This run uses the ASAP7 PDK with modified .lib files. The gates' delay, capacitance and power values were changed, so the results differ from those of the original ASAP7. The other PDK files (.lef, .gds, wire RC) are unchanged.

===== src/rtl/vend_display_encoder_pkg.sv =====
// Shared types and constants for the vending display encoder: sale states,
// digit codes understood by the seven-segment decoders, and coin values.
package vend_display_encoder_pkg;

    typedef enum logic [1:0] {
        ST_IDLE     = 2'b00,
        ST_SUM      = 2'b01,
        ST_DISPENSE = 2'b10,
        ST_CHANGE   = 2'b11
    } state_t;

    typedef enum logic [1:0] {
        COIN_NONE = 2'b00,
        COIN_1    = 2'b01,
        COIN_5    = 2'b10,
        COIN_10   = 2'b11
    } coin_t;

    localparam logic [3:0] DIG_BLANK  = 4'b1111;
    localparam logic [3:0] DIG_BREATH = 4'b1000;
    localparam logic [6:0] SUM_MAX    = 7'd99;

    function automatic logic [6:0] coin_value(input logic [1:0] code);
        case (code)
            COIN_1:  return 7'd1;
            COIN_5:  return 7'd5;
            COIN_10: return 7'd10;
            default: return 7'd0;
        endcase
    endfunction

endpackage


===== src/rtl/vend_display_encoder_if.sv =====
// Front-panel bus: coin/button pulses in, digit codes and sale pulses out.
interface vend_display_encoder_if;
    logic [1:0] coin_in;
    logic       buy;
    logic       cancel;
    logic       state_chg;
    logic [3:0] dig_tens;
    logic [3:0] dig_ones;
    logic       vend;
    logic       coin_reject;

    modport master (
        output coin_in, buy, cancel,
        input  state_chg, dig_tens, dig_ones, vend, coin_reject
    );

    modport slave (
        input  coin_in, buy, cancel,
        output state_chg, dig_tens, dig_ones, vend, coin_reject
    );
endinterface


===== src/rtl/vend_display_encoder_bin2bcd99.sv =====
// Combinational 0..99 binary to two-digit BCD by repeated subtract-by-10.
module bin2bcd99 (
    input  logic [6:0] bin,
    output logic [3:0] tens,
    output logic [3:0] ones
);
    logic [6:0] rem;

    always_comb begin
        rem  = bin;
        tens = 4'd0;
        for (int i = 0; i < 9; i++) begin
            if (rem >= 7'd10) begin
                rem  = rem - 7'd10;
                tens = tens + 4'd1;
            end
        end
        ones = rem[3:0];
    end
endmodule


===== src/rtl/vend_display_encoder.sv =====
// Vending front end: coin accumulation, sale sequencing and digit-code generation
// for the downstream seven-segment decoders. All outputs are registered.
module vend_display_encoder
    import vend_display_encoder_pkg::*;
#(
    parameter int unsigned PRICE         = 15,
    parameter int unsigned BLINK_CYCLES  = 4,
    parameter int unsigned DISP_BLINKS   = 4,
    parameter int unsigned CHANGE_CYCLES = 8
) (
    input  logic                   clk,
    input  logic                   rst_n,
    vend_display_encoder_if.slave  bus
);
    state_t      state, state_n;
    logic [6:0]  sum, sum_n, chg, chg_n, sum_add, coin_v;
    logic [15:0] cyc, cyc_n, ph, ph_n;
    logic        coin_any, vend_n, rej_n;
    logic [3:0]  tens_n, ones_n, sum_tens, sum_ones, chg_tens, chg_ones;
    logic        state_chg_r, vend_r, rej_r;
    logic [3:0]  tens_r, ones_r;

    // BCD is taken from the next-state values so the display lands on the same edge.
    bin2bcd99 u_sum_bcd (.bin(sum_n), .tens(sum_tens), .ones(sum_ones));
    bin2bcd99 u_chg_bcd (.bin(chg_n), .tens(chg_tens), .ones(chg_ones));

    always_comb begin
        coin_v   = coin_value(bus.coin_in);
        coin_any = (bus.coin_in != COIN_NONE);
        sum_add  = sum + coin_v;
        state_n  = state;
        sum_n    = sum;
        chg_n    = chg;
        cyc_n    = cyc;
        ph_n     = ph;
        vend_n   = 1'b0;
        rej_n    = 1'b0;
        case (state)
            ST_IDLE: begin
                if (coin_any) begin
                    sum_n   = sum_add;
                    state_n = ST_SUM;
                end
            end
            ST_SUM: begin
                if (bus.cancel) begin
                    chg_n   = sum;
                    cyc_n   = '0;
                    rej_n   = coin_any;
                    state_n = ST_CHANGE;
                end else if (bus.buy && sum >= 7'(PRICE)) begin
                    chg_n   = sum - 7'(PRICE);
                    cyc_n   = '0;
                    ph_n    = '0;
                    vend_n  = 1'b1;
                    rej_n   = coin_any;
                    state_n = ST_DISPENSE;
                end else if (coin_any) begin
                    if (sum_add <= SUM_MAX) sum_n = sum_add;
                    else                    rej_n = 1'b1;
                end
            end
            ST_DISPENSE: begin
                rej_n = coin_any;
                if (cyc == 16'(BLINK_CYCLES - 1)) begin
                    cyc_n = '0;
                    if (ph == 16'(DISP_BLINKS - 1)) begin
                        ph_n    = '0;
                        state_n = ST_CHANGE;
                    end else begin
                        ph_n = ph + 16'd1;
                    end
                end else begin
                    cyc_n = cyc + 16'd1;
                end
            end
            default: begin
                rej_n = coin_any;
                if (cyc == 16'(CHANGE_CYCLES - 1)) begin
                    cyc_n   = '0;
                    sum_n   = '0;
                    chg_n   = '0;
                    state_n = ST_IDLE;
                end else begin
                    cyc_n = cyc + 16'd1;
                end
            end
        endcase

        tens_n = DIG_BLANK;
        ones_n = DIG_BLANK;
        case (state_n)
            ST_SUM: begin
                tens_n = (sum_n < 7'd10) ? DIG_BLANK : sum_tens;
                ones_n = sum_ones;
            end
            ST_DISPENSE: begin
                tens_n = ph_n[0] ? DIG_BLANK : DIG_BREATH;
                ones_n = tens_n;
            end
            ST_CHANGE: begin
                tens_n = (chg_n < 7'd10) ? DIG_BLANK : chg_tens;
                ones_n = chg_ones;
            end
            default: ;
        endcase
    end

    always_ff @(posedge clk or negedge rst_n) begin
        if (!rst_n) begin
            state       <= ST_IDLE;
            sum         <= '0;
            chg         <= '0;
            cyc         <= '0;
            ph          <= '0;
            state_chg_r <= 1'b0;
            tens_r      <= DIG_BLANK;
            ones_r      <= DIG_BLANK;
            vend_r      <= 1'b0;
            rej_r       <= 1'b0;
        end else begin
            state       <= state_n;
            sum         <= sum_n;
            chg         <= chg_n;
            cyc         <= cyc_n;
            ph          <= ph_n;
            state_chg_r <= (state_n == ST_CHANGE);
            tens_r      <= tens_n;
            ones_r      <= ones_n;
            vend_r      <= vend_n;
            rej_r       <= rej_n;
        end
    end

    assign bus.state_chg   = state_chg_r;
    assign bus.dig_tens    = tens_r;
    assign bus.dig_ones    = ones_r;
    assign bus.vend        = vend_r;
    assign bus.coin_reject = rej_r;
endmodule


===== src/flat_wrapper.sv =====
// flat-port wrapper written by rule: the top's interface ports become plain ports
module vend_display_encoder_flat import vend_display_encoder_pkg::*;
#(
    parameter int unsigned PRICE         = 15,
    parameter int unsigned BLINK_CYCLES  = 4,
    parameter int unsigned DISP_BLINKS   = 4,
    parameter int unsigned CHANGE_CYCLES = 8
)
  (clk, rst_n, bus_coin_in, bus_buy, bus_cancel, bus_state_chg, bus_dig_tens, bus_dig_ones, bus_vend, bus_coin_reject);
  vend_display_encoder_if bus_i ();
  input  logic clk;
  input  logic rst_n;
  input wire logic [$bits(bus_i.coin_in)-1:0] bus_coin_in;
  input wire logic [$bits(bus_i.buy)-1:0] bus_buy;
  input wire logic [$bits(bus_i.cancel)-1:0] bus_cancel;
  output wire logic [$bits(bus_i.state_chg)-1:0] bus_state_chg;
  output wire logic [$bits(bus_i.dig_tens)-1:0] bus_dig_tens;
  output wire logic [$bits(bus_i.dig_ones)-1:0] bus_dig_ones;
  output wire logic [$bits(bus_i.vend)-1:0] bus_vend;
  output wire logic [$bits(bus_i.coin_reject)-1:0] bus_coin_reject;
  assign bus_i.coin_in = bus_coin_in;
  assign bus_i.buy = bus_buy;
  assign bus_i.cancel = bus_cancel;
  assign bus_state_chg = bus_i.state_chg;
  assign bus_dig_tens = bus_i.dig_tens;
  assign bus_dig_ones = bus_i.dig_ones;
  assign bus_vend = bus_i.vend;
  assign bus_coin_reject = bus_i.coin_reject;
  vend_display_encoder #(.PRICE(PRICE), .BLINK_CYCLES(BLINK_CYCLES), .DISP_BLINKS(DISP_BLINKS), .CHANGE_CYCLES(CHANGE_CYCLES)) u_core (.clk(clk), .rst_n(rst_n), .bus(bus_i));
endmodule

===== config.mk =====
export PLATFORM = asap7
export DESIGN_NAME = vend_display_encoder_flat
export DESIGN_NICKNAME = d
export VERILOG_FILES = /design/src/rtl/vend_display_encoder_pkg.sv /design/src/rtl/vend_display_encoder_if.sv /design/src/rtl/vend_display_encoder_bin2bcd99.sv /design/src/rtl/vend_display_encoder.sv /design/src/flat_wrapper.sv
export SDC_FILE = /design/constraint.sdc
export NUM_CORES = 1
export LEC_CHECK = 0
export BUFFER_PORTS_ARGS = -buffer_cell BUFx2_ASAP7_75t_R
export CAP_MARGIN = 40
export CELL_PAD_IN_SITES_DETAIL_PLACEMENT = 1
export CELL_PAD_IN_SITES_GLOBAL_PLACEMENT = 1
export CORE_MARGIN = 1.2
export CORE_UTILIZATION = 30
export CORNER = TC
export DETAILED_ROUTE_END_ITERATION = 16
export HOLD_SLACK_MARGIN = 3.0
export PLACE_DENSITY = 0.59
export RECOVER_POWER = 100
export SYNTH_ARGS = -nofsm -noshare
export SYNTH_HDL_FRONTEND = slang
export SYNTH_SLANG_ARGS = --single-unit
export TC_NLDM_LIB_FILES = /design/modified/asap7sc7p5t_AO_RVT_TT_nldm_211120.lib /design/modified/asap7sc7p5t_INVBUF_RVT_TT_nldm_220122.lib /design/modified/asap7sc7p5t_OA_RVT_TT_nldm_211120.lib /design/modified/asap7sc7p5t_SIMPLE_RVT_TT_nldm_211120.lib /design/modified/asap7sc7p5t_SEQ_RVT_TT_nldm_220123.lib
export TNS_END_PERCENT = 5

===== constraint.sdc =====
# times in ps, capacitances in fF
create_clock -name clk -period 2630 [get_ports clk]
set_input_delay 263 -clock clk [delete_from_list [all_inputs] [get_ports clk]]
set_output_delay 263 -clock clk [all_outputs]
set_load 2 [all_outputs]

===== asap7_excerpts/config.mk =====
# From asap7/config.mk (excerpt)
# The design's config.mk overrides what is set with ?=.
export DONT_USE_CELLS          = *x1p*_ASAP7* *xp*_ASAP7*
export DONT_USE_CELLS          += SDF* ICG*
export MIN_ROUTING_LAYER       ?= M2
export MIN_CLK_ROUTING_LAYER   ?= M4
export MAX_ROUTING_LAYER       ?= M7

===== asap7_excerpts/tech.lef =====
# From asap7/lef/asap7_tech_1x_201209.lef (excerpt)
LAYER M2
  TYPE ROUTING ;
  DIRECTION HORIZONTAL ;
  WIDTH 0.018 ;
  PITCH 0.045 0.036 ;
END M2
LAYER M3
  TYPE ROUTING ;
  DIRECTION VERTICAL ;
  PITCH 0.036 ;
  WIDTH 0.018 ;
END M3
LAYER M4
  TYPE ROUTING ;
  DIRECTION HORIZONTAL ;
  PITCH 0.048 ;
  WIDTH 0.024 ;
END M4
LAYER M5
  TYPE ROUTING ;
  DIRECTION VERTICAL ;
  PITCH 0.048 ;
  WIDTH 0.024 ;
END M5
LAYER M6
  TYPE ROUTING ;
  DIRECTION HORIZONTAL ;
  PITCH 0.064 ;
  WIDTH 0.032 ;
END M6
LAYER M7
  TYPE ROUTING ;
  DIRECTION VERTICAL ;
  PITCH 0.064 ;
  WIDTH 0.032 ;
  TYPE ROUTING ;
  DIRECTION VERTICAL ;
END M7
# From asap7/lef/asap7sc7p5t_28_R_1x_220121a.lef (excerpt)
SITE asap7sc7p5t
  CLASS CORE ;
  SIZE 0.054 BY 0.270 ;
END asap7sc7p5t

===== asap7_excerpts/setRC.tcl =====
# From asap7/setRC.tcl (excerpt)
# kohm/um and fF/um, for estimates until the routed wires are extracted.
set_layer_rc -layer M2 -resistance 4.62311E-02 -capacitance 1.84542E-01
set_layer_rc -layer M3 -resistance 3.63251E-02 -capacitance 1.53955E-01
set_layer_rc -layer M4 -resistance 2.03083E-02 -capacitance 1.89434E-01
set_layer_rc -layer M5 -resistance 1.93005E-02 -capacitance 1.71593E-01
set_layer_rc -layer M6 -resistance 1.18619E-02 -capacitance 1.76146E-01
set_layer_rc -layer M7 -resistance 1.25311E-02 -capacitance 1.47030E-01
set_wire_rc -signal -resistance 3.23151E-02 -capacitance 1.73323E-01
set_wire_rc -clock -resistance 5.13971E-02 -capacitance 1.44549E-01

===== asap7_excerpts/modified/cells.lib =====
/* Modified .lib (not the original ASAP7 values) */
/* Excerpt of the modified library that the flow read. It holds, for a selection of cell families,
   the type with the most total area after synthesis of the first run. Some cells of the worst setup
   path after layout of the first run are included. Some of that path's arcs have their delay table,
   with only the index points near the path's slews and loads. Where several tables fit an arc's
   edges, the slowest sets its delay; tables that set no delay on this path are left out. Further
   tables are examples, with their first few index points only. Units and nominal conditions, the
   same in each file, are given once. Everything else is left out. */
/* /design/modified/asap7sc7p5t_AO_RVT_TT_nldm_211120.lib (modified) */
library (asap7sc7p5t_AO_RVT_TT_nldm_211120) {
  delay_model : table_lookup;
  capacitive_load_unit (1,ff);
  leakage_power_unit : "1pW";
  time_unit : "1ps";
  voltage_unit : "1V";
  input_threshold_pct_fall : 50;
  input_threshold_pct_rise : 50;
  nom_voltage : 0.7;
  output_threshold_pct_fall : 50;
  output_threshold_pct_rise : 50;
  slew_lower_threshold_pct_fall : 10;
  slew_lower_threshold_pct_rise : 10;
  slew_upper_threshold_pct_fall : 90;
  slew_upper_threshold_pct_rise : 90;
  lu_table_template (delay_template_7x7_x1) {
    variable_1 : input_net_transition;
    variable_2 : total_output_net_capacitance;
  }
  cell (AO21x1_ASAP7_75t_R) {
    area : 0.08748;
    leakage_power () {
      value : 173.506;
    }
    pin (Y) {
      direction : output;
      function : "(A1 * A2) + (B)";
    }
    pin (A1) {
      direction : input;
      capacitance : 0.528224;
    }
    pin (A2) {
      direction : input;
      capacitance : 0.541519;
    }
    pin (B) {
      direction : input;
      capacitance : 0.5422;
    }
  }
  cell (AO32x1_ASAP7_75t_R) {
    area : 0.11664;
    pin (Y) {
      direction : output;
      function : "(A1 * A2 * A3) + (B1 * B2)";
      timing () {
        related_pin : "B1";
        timing_sense : positive_unate;
        timing_type : combinational;
        when : "(A1 * A2 * !A3 * B2)";
        cell_fall (delay_template_7x7_x1) {
          index_1 ("20, 40, 80");
          index_2 ("1.44, 2.88, 5.76");
          values ( \
            "65.3389, 75.755, 94.1071", \
            "77.1926, 87.4499, 105.809", \
            "95.6561, 106.415, 125.133" \
          );
        }
      }
    }
    pin (A1) {
      direction : input;
      capacitance : 0.477279;
    }
    pin (A2) {
      direction : input;
      capacitance : 0.396028;
    }
    pin (A3) {
      direction : input;
      capacitance : 0.442061;
    }
    pin (B1) {
      direction : input;
      capacitance : 0.420898;
    }
    pin (B2) {
      direction : input;
      capacitance : 0.381076;
    }
  }
}
/* /design/modified/asap7sc7p5t_INVBUF_RVT_TT_nldm_220122.lib (modified) */
library (asap7sc7p5t_INVBUF_RVT_TT_nldm_211120) {
  lu_table_template (delay_template_7x7_x1) {
    variable_1 : input_net_transition;
    variable_2 : total_output_net_capacitance;
  }
  cell (BUFx2_ASAP7_75t_R) {
    area : 0.0729;
    leakage_power () {
      value : 180.082;
    }
    pin (Y) {
      direction : output;
      function : "A";
      timing () {
        related_pin : "A";
        timing_sense : positive_unate;
        timing_type : combinational;
        cell_rise (delay_template_7x7_x1) {
          index_1 ("20, 40, 80");
          index_2 ("2.88, 5.76, 11.52");
          values ( \
            "24.2392, 29.9583, 40.8879", \
            "29.488, 35.2668, 46.2431", \
            "36.5636, 42.3843, 53.4195" \
          );
        }
      }
    }
    pin (A) {
      direction : input;
      capacitance : 0.65182;
    }
  }
  cell (INVx1_ASAP7_75t_R) {
    area : 0.04374;
    leakage_power () {
      value : 43.485;
    }
    pin (Y) {
      direction : output;
      function : "!A";
      timing () {
        related_pin : "A";
        timing_sense : negative_unate;
        timing_type : combinational;
        cell_fall (delay_template_7x7_x1) {
          index_1 ("20, 40");
          index_2 ("2.88, 5.76, 11.52");
          values ( \
            "21.162, 31.8515, 53.3588", \
            "28.2707, 40.3063, 61.7032" \
          );
        }
      }
    }
    pin (A) {
      direction : input;
      capacitance : 0.613729;
    }
  }
}
/* /design/modified/asap7sc7p5t_OA_RVT_TT_nldm_211120.lib (modified) */
library (asap7sc7p5t_OA_RVT_TT_nldm_211120) {
  lu_table_template (delay_template_7x7_x1) {
    variable_1 : input_net_transition;
    variable_2 : total_output_net_capacitance;
  }
  cell (OA211x2_ASAP7_75t_R) {
    area : 0.11664;
    pin (Y) {
      direction : output;
      function : "(A1 * B * C) + (A2 * B * C)";
      timing () {
        related_pin : "B";
        timing_sense : positive_unate;
        timing_type : combinational;
        when : "(A1 * !A2 * C)";
        cell_rise (delay_template_7x7_x1) {
          index_1 ("20, 40, 80");
          index_2 ("1.44, 2.88");
          values ( \
            "34.2176, 38.8544", \
            "39.5082, 44.0596", \
            "46.9576, 51.7396" \
          );
        }
      }
    }
    pin (A1) {
      direction : input;
      capacitance : 0.53202;
    }
    pin (A2) {
      direction : input;
      capacitance : 0.56343;
    }
    pin (B) {
      direction : input;
      capacitance : 0.429255;
    }
    pin (C) {
      direction : input;
      capacitance : 0.440855;
    }
  }
  cell (OA21x2_ASAP7_75t_R) {
    area : 0.10206;
    leakage_power () {
      value : 192.048;
    }
    pin (Y) {
      direction : output;
      function : "(A1 * B) + (A2 * B)";
    }
    pin (A1) {
      direction : input;
      capacitance : 0.604606;
    }
    pin (A2) {
      direction : input;
      capacitance : 0.637531;
    }
    pin (B) {
      direction : input;
      capacitance : 0.624193;
    }
  }
}
/* /design/modified/asap7sc7p5t_SIMPLE_RVT_TT_nldm_211120.lib (modified) */
library (asap7sc7p5t_SIMPLE_RVT_TT_nldm_211120) {
  lu_table_template (delay_template_7x7_x1) {
    variable_1 : input_net_transition;
    variable_2 : total_output_net_capacitance;
  }
  power_lut_template (power_template_7x7_x1) {
    variable_1 : input_transition_time;
    variable_2 : total_output_net_capacitance;
  }
  cell (AND2x2_ASAP7_75t_R) {
    area : 0.08748;
    pin (Y) {
      direction : output;
      function : "(A * B)";
      timing () {
        related_pin : "A";
        timing_sense : positive_unate;
        timing_type : combinational;
        cell_fall (delay_template_7x7_x1) {
          index_1 ("40, 80");
          index_2 ("1.44, 2.88");
          values ( \
            "41.6783, 45.8402", \
            "54.6125, 59.0815" \
          );
        }
      }
    }
    pin (A) {
      direction : input;
      capacitance : 0.594491;
    }
    pin (B) {
      direction : input;
      capacitance : 0.647376;
    }
  }
  cell (AND3x1_ASAP7_75t_R) {
    area : 0.08748;
    leakage_power () {
      value : 131.996;
    }
    pin (Y) {
      direction : output;
      function : "(A * B * C)";
      internal_power () {
        related_pin : "C";
        rise_power (power_template_7x7_x1) {
          index_1 ("5, 10");
          index_2 ("0.72, 1.44");
          values ( \
            "0.0942268, 0.0983371", \
            "0.0911282, 0.0950502" \
          );
        }
      }
    }
    pin (A) {
      direction : input;
      capacitance : 0.725399;
    }
    pin (B) {
      direction : input;
      capacitance : 0.680208;
    }
    pin (C) {
      direction : input;
      capacitance : 0.679317;
    }
  }
  cell (FAx1_ASAP7_75t_R) {
    area : 0.20412;
    leakage_power () {
      value : 224.92;
    }
    pin (CON) {
      direction : output;
      function : "(!A * !B) + (!A * !CI) + (!B * !CI)";
      timing () {
        related_pin : "A";
        timing_sense : negative_unate;
        timing_type : combinational;
        when : "(!B * CI)";
        cell_fall (delay_template_7x7_x1) {
          index_1 ("20, 40, 80");
          index_2 ("1.44, 2.88, 5.76");
          values ( \
            "33.4721, 45.7384, 70.0006", \
            "40.1497, 52.8488, 77.1407", \
            "50.3117, 64.9807, 91.1206" \
          );
        }
      }
    }
    pin (SN) {
      direction : output;
      function : "(A * B * !CI) + (A * !B * CI) + (!A * B * CI) + (!A * !B * !CI)";
    }
    pin (A) {
      direction : input;
      capacitance : 2.15581;
    }
    pin (B) {
      direction : input;
      capacitance : 2.35612;
    }
    pin (CI) {
      direction : input;
      capacitance : 1.76346;
    }
  }
  cell (NAND2x1_ASAP7_75t_R) {
    area : 0.08748;
    leakage_power () {
      value : 83.0243;
    }
    pin (Y) {
      direction : output;
      function : "(!A) + (!B)";
      timing () {
        related_pin : "B";
        timing_sense : negative_unate;
        timing_type : combinational;
        cell_rise (delay_template_7x7_x1) {
          index_1 ("20, 40");
          index_2 ("0.72, 1.44, 2.88");
          values ( \
            "16.1032, 20.3037, 27.4083", \
            "21.5088, 27.2399, 36.1623" \
          );
        }
      }
      internal_power () {
        related_pin : "B";
        rise_power (power_template_7x7_x1) {
          index_1 ("5, 10, 20");
          index_2 ("0.72, 1.44");
          values ( \
            "0.211346, 0.219753", \
            "0.203031, 0.209618", \
            "0.194806, 0.199818" \
          );
        }
      }
    }
    pin (A) {
      direction : input;
      capacitance : 1.21793;
    }
    pin (B) {
      direction : input;
      capacitance : 1.21811;
    }
  }
  cell (NOR2x1_ASAP7_75t_R) {
    area : 0.08748;
    leakage_power () {
      value : 55.8027;
    }
    pin (Y) {
      direction : output;
      function : "(!A * !B)";
      timing () {
        related_pin : "A";
        timing_sense : negative_unate;
        timing_type : combinational;
        cell_rise (delay_template_7x7_x1) {
          index_1 ("5, 10");
          index_2 ("0.72, 1.44");
          values ( \
            "9.78094, 12.7377", \
            "11.3655, 14.3456" \
          );
        }
      }
    }
    pin (A) {
      direction : input;
      capacitance : 1.08147;
    }
    pin (B) {
      direction : input;
      capacitance : 1.09855;
    }
  }
  cell (OR3x1_ASAP7_75t_R) {
    area : 0.08748;
    leakage_power () {
      value : 76.0656;
    }
    pin (Y) {
      direction : output;
      function : "(A) + (B) + (C)";
      timing () {
        related_pin : "C";
        timing_sense : positive_unate;
        timing_type : combinational;
        cell_fall (delay_template_7x7_x1) {
          index_1 ("10, 20");
          index_2 ("0.72, 1.44, 2.88");
          values ( \
            "40.7036, 45.7391, 54.0694", \
            "43.6275, 48.656, 56.9519" \
          );
        }
      }
    }
    pin (A) {
      direction : input;
      capacitance : 0.544188;
    }
    pin (B) {
      direction : input;
      capacitance : 0.508817;
    }
    pin (C) {
      direction : input;
      capacitance : 0.50908;
    }
  }
  cell (TIEHIx1_ASAP7_75t_R) {
    area : 0.04374;
    leakage_power () {
      value : 0.964516;
    }
    pin (H) {
      direction : output;
      function : "1";
    }
  }
  cell (XNOR2x2_ASAP7_75t_R) {
    area : 0.16038;
    leakage_power () {
      value : 231.806;
    }
    pin (Y) {
      direction : output;
      function : "(A * B) + (!A * !B)";
      timing () {
        related_pin : "B";
        timing_sense : negative_unate;
        timing_type : combinational;
        when : "!A";
        cell_fall (delay_template_7x7_x1) {
          index_1 ("20, 40");
          index_2 ("1.44, 2.88, 5.76");
          values ( \
            "63.8578, 69.9446, 79.8622", \
            "70.4102, 76.489, 86.3986" \
          );
        }
      }
    }
    pin (A) {
      direction : input;
      capacitance : 1.20609;
    }
    pin (B) {
      direction : input;
      capacitance : 1.16603;
    }
  }
}
/* /design/modified/asap7sc7p5t_SEQ_RVT_TT_nldm_220123.lib (modified) */
library (asap7sc7p5t_SEQ_RVT_TT_nldm_220123) {
  lu_table_template (delay_template_7x7) {
    variable_1 : input_net_transition;
    variable_2 : total_output_net_capacitance;
  }
  power_lut_template (passive_power_template_7x1) {
    variable_1 : input_transition_time;
  }
  cell (DFFASRHQNx1_ASAP7_75t_R) {
    area : 0.37908;
    leakage_power () {
      value : 406.863;
    }
    pin (QN) {
      direction : output;
      function : "IQN";
      timing () {
        related_pin : "CLK";
        timing_sense : non_unate;
        timing_type : rising_edge;
        cell_rise (delay_template_7x7) {
          index_1 ("5, 10, 20");
          index_2 ("0.72, 1.44, 2.88");
          values ( \
            "56.9275, 62.6846, 72.1518", \
            "58.8419, 64.5971, 74.0707", \
            "62.5664, 68.3408, 77.8042" \
          );
        }
      }
    }
    pin (CLK) {
      direction : input;
      capacitance : 0.425867;
      internal_power () {
        when : "(!D * !RESETN * !SETN * !QN)";
        rise_power (passive_power_template_7x1) {
          index_1 ("5, 10");
          values ( \
            "0.341778, 0.338058" \
          );
        }
      }
    }
    pin (D) {
      direction : input;
      capacitance : 0.516745;
    }
    pin (RESETN) {
      direction : input;
      capacitance : 0.680607;
    }
    pin (SETN) {
      direction : input;
      capacitance : 0.993094;
    }
    ff (IQN,IQNN) {
      clear : "!SETN";
      clocked_on : "CLK";
      next_state : "!D";
      preset : "!RESETN";
    }
  }
}

Results with the modified .lib:
Cells and area after synthesis of the first run, for the excerpt's cell types
- instances and area (cell ; number ; area (µm²)):
    DFFASRHQNx1 ; 59 ; 22.366
    AND3x1 ; 46 ; 4.024
    NAND2x1 ; 45 ; 3.937
    AO21x1 ; 38 ; 3.324
    OR3x1 ; 38 ; 3.324
    AND2x2 ; 35 ; 3.062
    OA21x2 ; 30 ; 3.062
    OA211x2 ; 21 ; 2.449
    INVx1 ; 46 ; 2.012
    NOR2x1 ; 21 ; 1.837
    XNOR2x2 ; 11 ; 1.764
    BUFx2 ; 16 ; 1.166
    AO32x1 ; 8 ; 0.933
    FAx1 ; 2 ; 0.408
    TIEHIx1 ; 1 ; 0.044
    types not in the excerpt (45) ; 177 ; 22.993
    total ; 594 ; 76.705

Worst setup path after layout of the first run, arc by arc
Extracted parasitics: loads include the wires, and delays are computed at the effective capacitance, not at the whole load.
- path type: input port to flip-flop
- input arrival: 263.0 ps
- arcs (cell ; pins ; edge in and out ; input wire delay (ps) ; input transition (ps) ; load (fF) ; cell delay (ps)):
    BUFx2 ; A->Y ; fall->fall ; 0.1 ; 0.2 ; 0.71 ; 14.5
    INVx1 ; A->Y ; fall->rise ; 0.1 ; 6.8 ; 4.37 ; 24.9
    AOI21x1 ; B->Y ; rise->fall ; 0.9 ; 48.8 ; 5.61 ; 61.0
    OA21x2 ; A2->Y ; fall->fall ; 0.6 ; 98.0 ; 9.12 ; 68.3
    OR3x1 ; B->Y ; fall->fall ; 1.2 ; 45.8 ; 5.84 ; 79.1
    AND2x2 ; A->Y ; fall->fall ; 0.4 ; 66.7 ; 1.95 ; 51.8
    AO21x1 ; B->Y ; fall->fall ; 0.2 ; 19.1 ; 1.27 ; 48.5
    NAND2x1 ; B->Y ; fall->rise ; 0.1 ; 24.8 ; 2.11 ; 25.4
    XNOR2x2 ; B->Y ; rise->fall ; 0.2 ; 32.0 ; 1.13 ; 66.5
    XNOR2x2 ; B->Y ; fall->rise ; 0.1 ; 18.9 ; 2.27 ; 57.2
    FAx1 ; A->CON ; rise->fall ; 0.2 ; 27.9 ; 4.25 ; 60.0
    FAx1 ; CON->SN ; fall->rise ; 0.0 ; 97.4 ; 0.80 ; 46.2
    BUFx2 ; A->Y ; rise->rise ; 0.1 ; 59.3 ; 6.20 ; 39.2
    INVx1 ; A->Y ; rise->fall ; 0.6 ; 31.2 ; 9.12 ; 48.6
    OR3x2 ; A->Y ; fall->fall ; 0.6 ; 79.2 ; 2.36 ; 76.9
    AOI221x1 ; A1->Y ; fall->rise ; 0.2 ; 27.1 ; 6.84 ; 99.5
    AO211x2 ; A1->Y ; rise->rise ; 0.6 ; 204.3 ; 3.35 ; 132.1
    OA211x2 ; B->Y ; rise->rise ; 0.2 ; 45.1 ; 2.54 ; 43.9
    AOI211x1 ; A2->Y ; rise->fall ; 0.2 ; 22.4 ; 0.73 ; 36.8
    AO32x1 ; B1->Y ; fall->fall ; 0.1 ; 64.5 ; 1.76 ; 90.8
    AO21x1 ; A2->Y ; fall->fall ; 0.2 ; 35.8 ; 1.64 ; 56.5
    OA21x2 ; A2->Y ; fall->fall ; 0.2 ; 31.9 ; 2.51 ; 38.5
    OR3x1 ; C->Y ; fall->fall ; 0.2 ; 17.4 ; 0.62 ; 42.2
    AO221x2 ; A1->Y ; fall->fall ; 0.1 ; 16.0 ; 0.61 ; 64.6
- arrival time: 1643.0 ps
- data required time: 2681.4 ps
- setup slack: 1038.5 ps

Results with the modified .lib:
==> results.toml, run 1 <==
[cts]
cts_buffer_depth = 2
postCtsSetupBuffers = 0
cts_resized = 0
ctsHoldBuffers = 0
cts_tree = "built"
cts_htree_levels = 3
cts.sinks = 59
clockRootBuffer = "BUFx4"
numCtsBuffers = 9
clkTransAtPathRegs_ps = 19
insertion_delay_ps = 61

[logic_synthesis]
yosysSeqAreaShare = 0.292
syn_inst = 594
synth_seq_cells = 59
synthArstFlopShare = 1.00
synth_ff_type = "DFFASRHQNx1"
yosysUniqueCellTypes = 60
synth_warnings = 1
synth_area_um2 = 76.7
synth.avg_cell_area_um2 = 0.129

[route]
post-route-drc-count = 0
finalWirelength_um = 1740
dr.pass1.iters = 4
dr.first_iter.drc_count = 179
num_vias = 5949
wire_per_inst_um = 2.23
ant_nets = 0
via_per_inst = 7.63

[global_routing]
grt_overflow = 0
grt_max_degree = 60
grt_pass1_wl_um = 2840
track_usage = 0.0628
grt_pass1_vias = 5705

[pwr]
p_int_uw = 156
leakagePower_nw = 74.3
p_per_area_mw_per_mm2 = 3290
swShare = 0.431
vdd_drop_max_mv = 1.31
clockPowerShare = 0.075
seqPwrFrac = 0.211
power.switching_uw = 118
combPwrFrac = 0.714

[sta]
hold_viol = 0
fin_setup_tns_ps = 0
slew_headroom = 0.253
fmax_mhz = 628
tightest_slew_ps = 239
fin_crit_ps = 1592
setup_viol = 0
rsz0062_at_grt = "no"
clock_skew_ps = 4.20
finalMaxSlewViolations = 0
post-route-period-util = 0.605

[cells_and_area]
final_util = 0.334
regArea_um2 = 22.4
syn2layout_area_growth_pct = 8.54
num_antenna_cells = 0
nFillCells = 1434
layout.nets = 667
multi_input_area_um2 = 49.5
drive_gt1_frac = 0.301

[worst_hold_path]
hp-start = "u_core.ph[1]"
holdCritPathClass = "flip-flop to flip-flop"

[outcome]
outcome = "finished clean"

[setup_path]
cp-start-kind = "input port"
timing.rr.start = "u_core.sum[2]"
crit_path_end_kind = "flip-flop"
arrival_ps = 1643
worstPathMaxFanout = 10
required_ps = 2681
crit_start = "bus_buy"
worstSetupPathType = "input port to flip-flop"
regToRegSetupSlack_ps = 1073

[placed_design]
io_buffers = 16
hpwl_um = 1310
gp_congestion = 0.567

[floorplanning]
fp.dieH_um = 18.4
die_area_um2 = 338
die_w_um = 18.4
start_util = 0.307
row_count = 58
ios = 17
design.core.area_um2 = 249

[run]
cap_violations = 0
==> placed cells by master, fill, tap and decap left out, types with 3 or more instances in the layout <==
| cell type | Yosys | final |
|---|---|---|
| AO32x1 | 8 | 8 |
| BUFx2 | 16 | 20 |
| AO221x2 | 5 | 5 |
| OR4x1 | 7 | 7 |
| AO221x1 | 11 | 11 |
| NAND2x1 | 45 | 45 |
| AO31x2 | 3 | 3 |
| OAI21x1 | 13 | 13 |
| OA21x2 | 30 | 30 |
| AO21x1 | 38 | 40 |
| BUFx4 | 1 | 9 |
| OR2x2 | 18 | 18 |
| AND3x1 | 46 | 46 |
| AOI21x1 | 17 | 17 |
| NOR2x1 | 21 | 21 |
| OA211x2 | 21 | 21 |
| AND4x1 | 12 | 12 |
| NOR3x1 | 7 | 7 |
| AO211x2 | 4 | 4 |
| XNOR2x2 | 11 | 11 |
| OR3x1 | 38 | 38 |
| TIEHIx1 | 1 | 59 |
| XOR2x2 | 7 | 7 |
| AOI211x1 | 3 | 3 |
| AND3x2 | 3 | 3 |
| OR5x1 | 4 | 4 |
| DFFASRHQNx1 | 59 | 59 |
| AND5x1 | 6 | 6 |
| OR3x2 | 3 | 3 |
| AND2x2 | 35 | 35 |
| AOI22x1 | 6 | 6 |
| INVx1 | 46 | 52 |
| AOI221x1 | 3 | 3 |
==> state kept, by name, indices dropped and copies added (netlist names) <==
signal                  flops
u_core.chg                  7
u_core.state                2
u_core.ph                  16
u_core.cyc                 16
u_core.bus.dig_ones         4
u_core.bus.vend             1
u_core.bus.dig_tens         4
u_core.bus.state_chg        1
u_core.sum                  7
u_core.bus.coin_reject      1
==> Yosys cell counts, drive strengths merged (2+ instances only) <==
cell type	count	area (um^2)
AO211	4	0.933
NAND2	46	4.08
AO31	3	0.700
OA21	30	3.06
NOR2	21	1.84
AND3	50	4.53
OR3	42	3.76
OA31	2	0.437
INV	53	2.61
AO221	16	2.41
AND4	14	1.46
AO21	42	3.73
AOI22	6	0.875
AND2	37	3.38
BUF	24	2.14
NAND3	2	0.321
OR5	5	0.598
FA	2	0.408
OA211	21	2.45
NOR3	7	1.12
AO22	2	0.262
AOI21	17	1.98
OR2	20	1.81
OR4	8	0.831
AOI221	3	0.612
OAI21	13	1.52
AND5	6	0.700
XOR2	7	1.12
XNOR2	11	1.76
AO222	2	0.350
AOI211	3	0.525
DFFASRHQN	59	22.4
OA22	2	0.292
AO32	8	0.933
==> worst paths after layout <==
| check | end | cells past startpoint |
|---|---|---|
| worst max-delay path | u_core.bus.dig_ones[2] | 23 |
| worst min-delay path | u_core.ph[1] | 2 |
| worst max register to register | u_core.bus.dig_ones[2] | 22 |
| worst min register to register | u_core.ph[1] | 2 |
| max in group asynchronous | u_core.ph[14] | 3 |
| min in group asynchronous | u_core.cyc[8] | 2 |
==> final cells by class <==
| cell class | instances | area share |
|---|---|---|
| well taps | 116 | 0.0406 |
| repair buffers | 20 | 0.0175 |
| clock inverters | 5 | 0.00403 |
| inverters | 53 | 0.0296 |
| multi-input cells | 457 | 0.595 |
| clock buffers | 11 | 0.0138 |
| tie cells | 59 | 0.0310 |
| flip-flops and latches | 59 | 0.269 |
==> per-layer routing <==
| layer | global-route usage | wire length, um | part of all wire | vias to the layer above |
|---|---|---|---|---|
| M1 | - | - | - | 2244 |
| M2 | 0.145 | 716 | 0.41 | 3466 |
| M3 | 0.133 | 909 | 0.52 | 218 |
| M4 | 0.0149 | 92 | 0.053 | 21 |
| M5 | 0.0101 | 24 | 0.014 | 0 |
| M6 | 0 | 0 | 0 | 0 |
| M7 | 0 | 0 | 0 | - |
==> power by group through the flow <==
stage	Clock (mW)	Sequential, mW	Combinational [mW]
6_report	0.0205	0.0577	0.196
5_1_grt	0.0219	0.0585	0.205
4_1_cts	0.0210	0.0578	0.197
3_5_place_dp	0	0.0584	0.197
3_3_place_gp	0	0.0585	0.195
2_1_floorplan	0	0.0544	0.179
==> metrics by stage <==
stage                     setup WS, ps  hold slack, ps  cell area (um^2)  power (mW)  instances
final                             1038            89.8              83.3       0.274        780
after global routing              1000            93.2              83.3       0.285        780
after detailed placement          1050            90.5              81.9       0.255        763
after CTS                         1109            90.7              83.4       0.276        779
after global placement            1076            89.4              81.9       0.254        763
after floorplan                   1054            85.9              79.2       0.234        652
==> worst max-delay path, cell delays in order <==
cell and delay [ps]:
BUFx2 15, INVx1 25, AOI21x1 61, OA21x2 68, OR3x1 79, AND2x2 52, AO21x1 49, NAND2x1 25
XNOR2x2 66, XNOR2x2 57, FAx1 106, BUFx2 39, INVx1 49, OR3x2 77, AOI221x1 99, AO211x2 132
OA211x2 44, AOI211x1 37, AO32x1 91, AO21x1 57, OA21x2 38, OR3x1 42, AO221x2 65
==> kinds of logic (layout without fill, tap and decap cells) <==
group           after synthesis  in the layout  share of synthesized area
compound gates              178            178                      0.283
xor+xnor                     18             18                     0.0376
flops                        59             59                      0.292
other cells                   1             59                   0.000570
fa+ha+maj                     3              3                    0.00703
simple gates                258            258                      0.319
buf+inv                      77             89                     0.0620
Note: power is estimated with default switching activity, not from simulation.
==> run 2, diff against run 1 <==
Settings changed: PLACE_DENSITY 0.59 to 0.6.
Clock period 2630 ps to 1440 ps, I/O delays scaled along.
Results with the modified .lib:
==> run 2 against run 1 <==
Clock skew up 1.2 ps. Core utilization up 0.27 points. Cell count is 0.64% higher. Count of clock-buffer cells in the layout fell by 2. First-iteration DRC count fell by 6.1%. Highest routed layer unchanged. Sequential share of layout area fell by 0.22 points. Cell area is 0.82% higher. Critical path depth shrank 1. Critical endpoint unchanged. Non-clock buffer count up 5. Combinational power is 86% higher. Largest cell class unchanged.
==> results.toml, run 2 (synthesis gave the netlist of run 1 again) <==
[cells_and_area]
num_antenna_cells = 0
nFillCells = 1444
final_util = 0.336
layout.nets = 672
syn2layout_area_growth_pct = 9.43
drive_gt1_frac = 0.314
top_regs = "u_core.cyc (16), u_core.ph (16)"
layout_common_cells = "DFFASRHQNx1, TIEHIx1, INVx1"

[route]
dr.pass1.iters = 3
num_vias = 5933
wire_per_inst_um = 2.28
via_per_inst = 7.56
dr.first_iter.drc_count = 168
post-route-drc-count = 0
finalWirelength_um = 1790
ant_nets = 0

[global_routing]
grt_max_degree = 60
grt_overflow = 0
track_usage = 0.0631
grt_pass1_vias = 5681
grt_pass1_wl_um = 2850

[sta]
clock_skew_ps = 5.40
hold_viol = 0
rsz0062_at_grt = "no"
fin_crit_ps = 1389
finalMaxSlewViolations = 0
slew_headroom = 0.280
post-route-period-util = 0.964
tightest_slew_ps = 231
setup_viol = 0
fmax_mhz = 720
worst_slack_ps = 51.3

[floorplanning]
start_util = 0.307
die_area_um2 = 338
ios = 17
design.core.area_um2 = 249
fp.dieH_um = 18.4
row_count = 58
die_w_um = 18.4

[run]
cap_violations = 0

[pwr]
vdd_drop_max_mv = 2.44
power.switching_uw = 220
p_per_area_mw_per_mm2 = 6020
combPwrFrac = 0.720
leakagePower_nw = 75.8
power_uw = 505
swShare = 0.435
clockPowerShare = 0.075
seqPwrFrac = 0.205
p_int_uw = 285

[placed_design]
post-place-ws_ps = -11.6
io_buffers = 16
gp_congestion = 0.581
hpwl_um = 1350

[setup_path]
crit_path_end_kind = "flip-flop"
ff2ff_path_depth = 22
worstSetupPathType = "flip-flop to flip-flop"
required_ps = 1493
worstPathMaxFanout = 9
cp-start-kind = "flip-flop"
arrival_ps = 1442

[cts]
cts.sinks = 59
cts_tree = "built"
clkTransAtPathRegs_ps = 24
clockRootBuffer = "BUFx4"
insertion_delay_ps = 63
numCtsBuffers = 9
cts_htree_levels = 3
cts_buffer_depth = 2
cts_resized = 0

[outcome]
outcome = "finished clean"

[worst_hold_path]
hold_depth = 2
holdCritPathClass = "flip-flop to flip-flop"
[run 2: worst max-delay path, cell delays in order (launching register included)]
cell,delay [ps]
DFFASRHQNx1,97
OR4x1,95
AO21x2,92
OR5x1,76
AND3x1,40
NAND2x1,44
OA21x2,41
NOR3x1,18
INVx1,34
XNOR2x2,77
FAx1,121
BUFx3,37
AND2x2,31
AO32x1,57
OR3x2,76
OR3x1,79
OAI21x1,36
AOI211x1,37
AO32x1,87
AO21x1,55
OA21x2,38
OR3x1,42
AO221x2,65
[run 2: power by group through the flow]
stage / combinational, mW / clock [mW] / sequential, mW
after floorplan: 0.327 / 0 / 0.0994
after global placement: 0.359 / 0 / 0.105
after detailed placement: 0.362 / 0 / 0.105
after CTS: 0.363 / 0.0388 / 0.104
after global routing: 0.380 / 0.0403 / 0.105
final: 0.364 / 0.0378 / 0.104
[run 2: per-stage QoR]
stage / hold WS (ps) / instance area, um^2 / setup TNS, ps / std cells
floorplan: 85.9 / 79.2 / -6.46 / 652
global placement: 89.1 / 82.0 / 0 / 764
detailed placement: 89.9 / 82.0 / -12.2 / 764
CTS: 89.6 / 83.7 / 0 / 782
global route: 91.0 / 83.9 / 0 / 785
finish: 89.1 / 83.9 / 0 / 785
[run 2: final cells by class]
type,instances,area (um^2),share of cell area
clock buffers,9,0.919,0.0109
repair buffers,25,1.97,0.0234
flip-flops and latches,59,22.4,0.266
well taps,116,3.38,0.0403
tie cells,59,2.58,0.0307
clock inverters,7,0.598,0.00712
multi-input cells,457,49.5,0.590
inverters,53,2.60,0.0309
[run 2: repair_timing]
action / in CTS / in global routing
hold buffers: 0 / 0
pin swaps: 1 / 1
endpoints found under the setup margin: 3 / 1
setup buffers: 2 / 2
[run 2: worst paths after layout]
kind | start | end | slack [ps]
max in group asynchronous | rst_n | u_core.bus.dig_tens[2] | 1160
hold / removal | u_core.ph[1] | u_core.ph[1] | 89
setup / recovery | u_core.sum[3] | u_core.bus.dig_ones[2] | 51
min in group asynchronous | rst_n | u_core.cyc[9] | 93
setup reg to reg | u_core.sum[3] | u_core.bus.dig_ones[2] | 51
hold reg to reg | u_core.ph[1] | u_core.ph[1] | 89
[run 2: metal layers]
metal	global-route usage	vias to the layer above	wire length [um]
M1	-	2254	-
M2	0.146	3440	735
M3	0.134	219	926
M4	0.0144	20	103
M5	0.00956	0	22
M6	0	0	0
M7	0	-	0
==> run 3, diff against run 2 <==
Settings changed: RECOVER_POWER 100 to 25.
Results with the modified .lib:
==> run 3 against run 2 <==
First-iteration DRC count fell by 7.7%. Critical path type unchanged. Highest routed layer unchanged. Critical endpoint unchanged. Setup slack better by 9.4 ps. Global-route usage unchanged.
==> results.toml, run 3 (synthesis gave the netlist of run 1 again) <==
[route]
wl_m4_um = 107
dr.pass1.iters = 4
dr.first_iter.drc_count = 155
finalWirelength_um = 1790
post-route-drc-count = 0
via_per_inst = 7.58
num_vias = 5948
ant_nets = 0
route.m3.wl_um = 925
wl_m2_um = 731
wire_per_inst_um = 2.28

[placed_design]
gp_congestion = 0.581
hpwl_um = 1350
dp_cells = 764
io_buffers = 16

[cts]
clockRootBuffer = "BUFx4"
cts.sinks = 59
clkTransAtPathRegs_ps = 23
cts_buffer_depth = 2
insertion_delay_ps = 63
numCtsBuffers = 9
cts_tree = "built"
cts_htree_levels = 3
cts_resized = 0
ctsHoldBuffers = 0

[cells_and_area]
num_antenna_cells = 0
drive_gt1_frac = 0.317
final_cells = 785
syn2layout_area_growth_pct = 9.49
top_regs = "u_core.cyc (16), u_core.ph (16)"
layout_common_cells = "DFFASRHQNx1, TIEHIx1, INVx1"
layout.nets = 672

[global_routing]
grt_pass1_wl_um = 2850
grt_overflow = 0
track_usage = 0.0631
grt_max_degree = 60
grt_pass1_vias = 5681

[pwr]
power_uw = 505
vdd_drop_max_mv = 2.44
leakagePower_nw = 76.0
p_per_area_mw_per_mm2 = 6020

[sta]
post-route-period-util = 0.958
clock_skew_ps = 5.16
rsz0062_at_grt = "no"
fin_crit_ps = 1379
slew_headroom = 0.282
worst_hold_slack_ps = 89.1
finalMaxSlewViolations = 0
fin_setup_tns_ps = 0
hold_viol = 0
tightest_slew_ps = 230
setup_viol = 0
fmax_mhz = 725

[setup_path]
cp-start-kind = "flip-flop"
required_ps = 1493
cpLargestDelayFamily = "compound AO/OA/AOI/OAI gates"
slowest_stage = "FAx1"
reg2reg_to = "u_core.bus.dig_ones[2]"
slowest_delay_ps = 120
timing.rr.start = "u_core.sum[3]"
crit_chain = "OR4x1 > AOI21x1 > BUFx3 > OA21x2 > OR3x1 > AND2x2 > AO21x1 > NAND2x1 > XNOR2x2 > XNOR2x2 > FAx1 > BUFx3 > AND2x2 > AO32x1 > OR3x2 > OR3x1 > OAI21x1 > AOI211x1 > AO32x1 > AO21x1 > OA21x2 > OR3x1 > AO221x2"
worstSetupPathType = "flip-flop to flip-flop"
cp_common_cell = "OR3x1"
worstPathMaxFanout = 9
cp_num_buf_inv = 2
ff2ff_path_depth = 23
arrival_ps = 1432
regToRegSetupSlack_ps = 61
crit_path_end_kind = "flip-flop"

[floorplanning]
design.core.area_um2 = 249
fp.dieH_um = 18.4
die_area_um2 = 338
start_util = 0.307
ios = 17
row_count = 58
die_w_um = 18.4

[worst_hold_path]
hp-start = "u_core.ph[1]"
hold_depth = 2
holdCritPathClass = "flip-flop to flip-flop"
holdPathEnd = "u_core.ph[1]"

[outcome]
outcome = "finished clean"

[run]
cap_violations = 0
-- run 3: layout make-up --
| type | instances | area [um^2] |
|---|---|---|
| multi-input cells | 457 | 49.5 |
| well taps | 116 | 3.38 |
| repair buffers | 25 | 1.98 |
| flip-flops and latches | 59 | 22.4 |
| inverters | 53 | 2.61 |
| clock inverters | 7 | 0.598 |
| tie cells | 59 | 2.58 |
| fillers | 1443 | 165 |
| clock buffers | 9 | 0.919 |
-- run 3: tightest hold or removal path: stages (launching register included) --
cell and delay [ps]:
DFFASRHQNx1 71, OAI21x1 13, AND3x1 23
-- run 3: worst max-delay path by stage --
stage                       start  slack, ps  cells after the start                endpoint
floorplan           u_core.sum[3]         -6                     22  u_core.bus.dig_ones[2]
global placement    u_core.sum[3]         15                     22  u_core.bus.dig_ones[2]
detailed placement  u_core.sum[3]        -12                     22  u_core.bus.dig_ones[2]
CTS                 u_core.sum[3]         39                     22  u_core.bus.dig_ones[2]
global route        u_core.sum[3]         18                     22  u_core.bus.dig_ones[2]
finish              u_core.sum[3]         61                     23  u_core.bus.dig_ones[2]
-- run 3: power by group --
group / internal, mW / leakage, nW / switching, mW
Sequential: 0.0827 / 13.1 / 0.0210
Clock: 0.0168 / 2.01 / 0.0211
Combinational: 0.186 / 60.9 / 0.178
-- run 3: through the flow --
step | setup slack [ps] | util | instance area (um^2)
finish | 60.7 | 0.337 | 84.0
global route | 17.8 | 0.337 | 84.0
floorplan | -6.46 | - | 79.2
global placement | 14.9 | 0.329 | 82.0
detailed placement | -11.6 | 0.329 | 82.0
CTS | 39.0 | 0.335 | 83.7
-- run 3: layer usage --
layer | share of wire | GRT usage
M7 | 0 | 0
M6 | 0 | 0
M5 | 0.012 | 0.00956
M4 | 0.060 | 0.0144
M3 | 0.52 | 0.134
M2 | 0.41 | 0.146
-- run 3: repair_timing --
item,CTS,global route
pin swaps,1,1
setup buffers,2,2
setup endpoints to repair,3,1
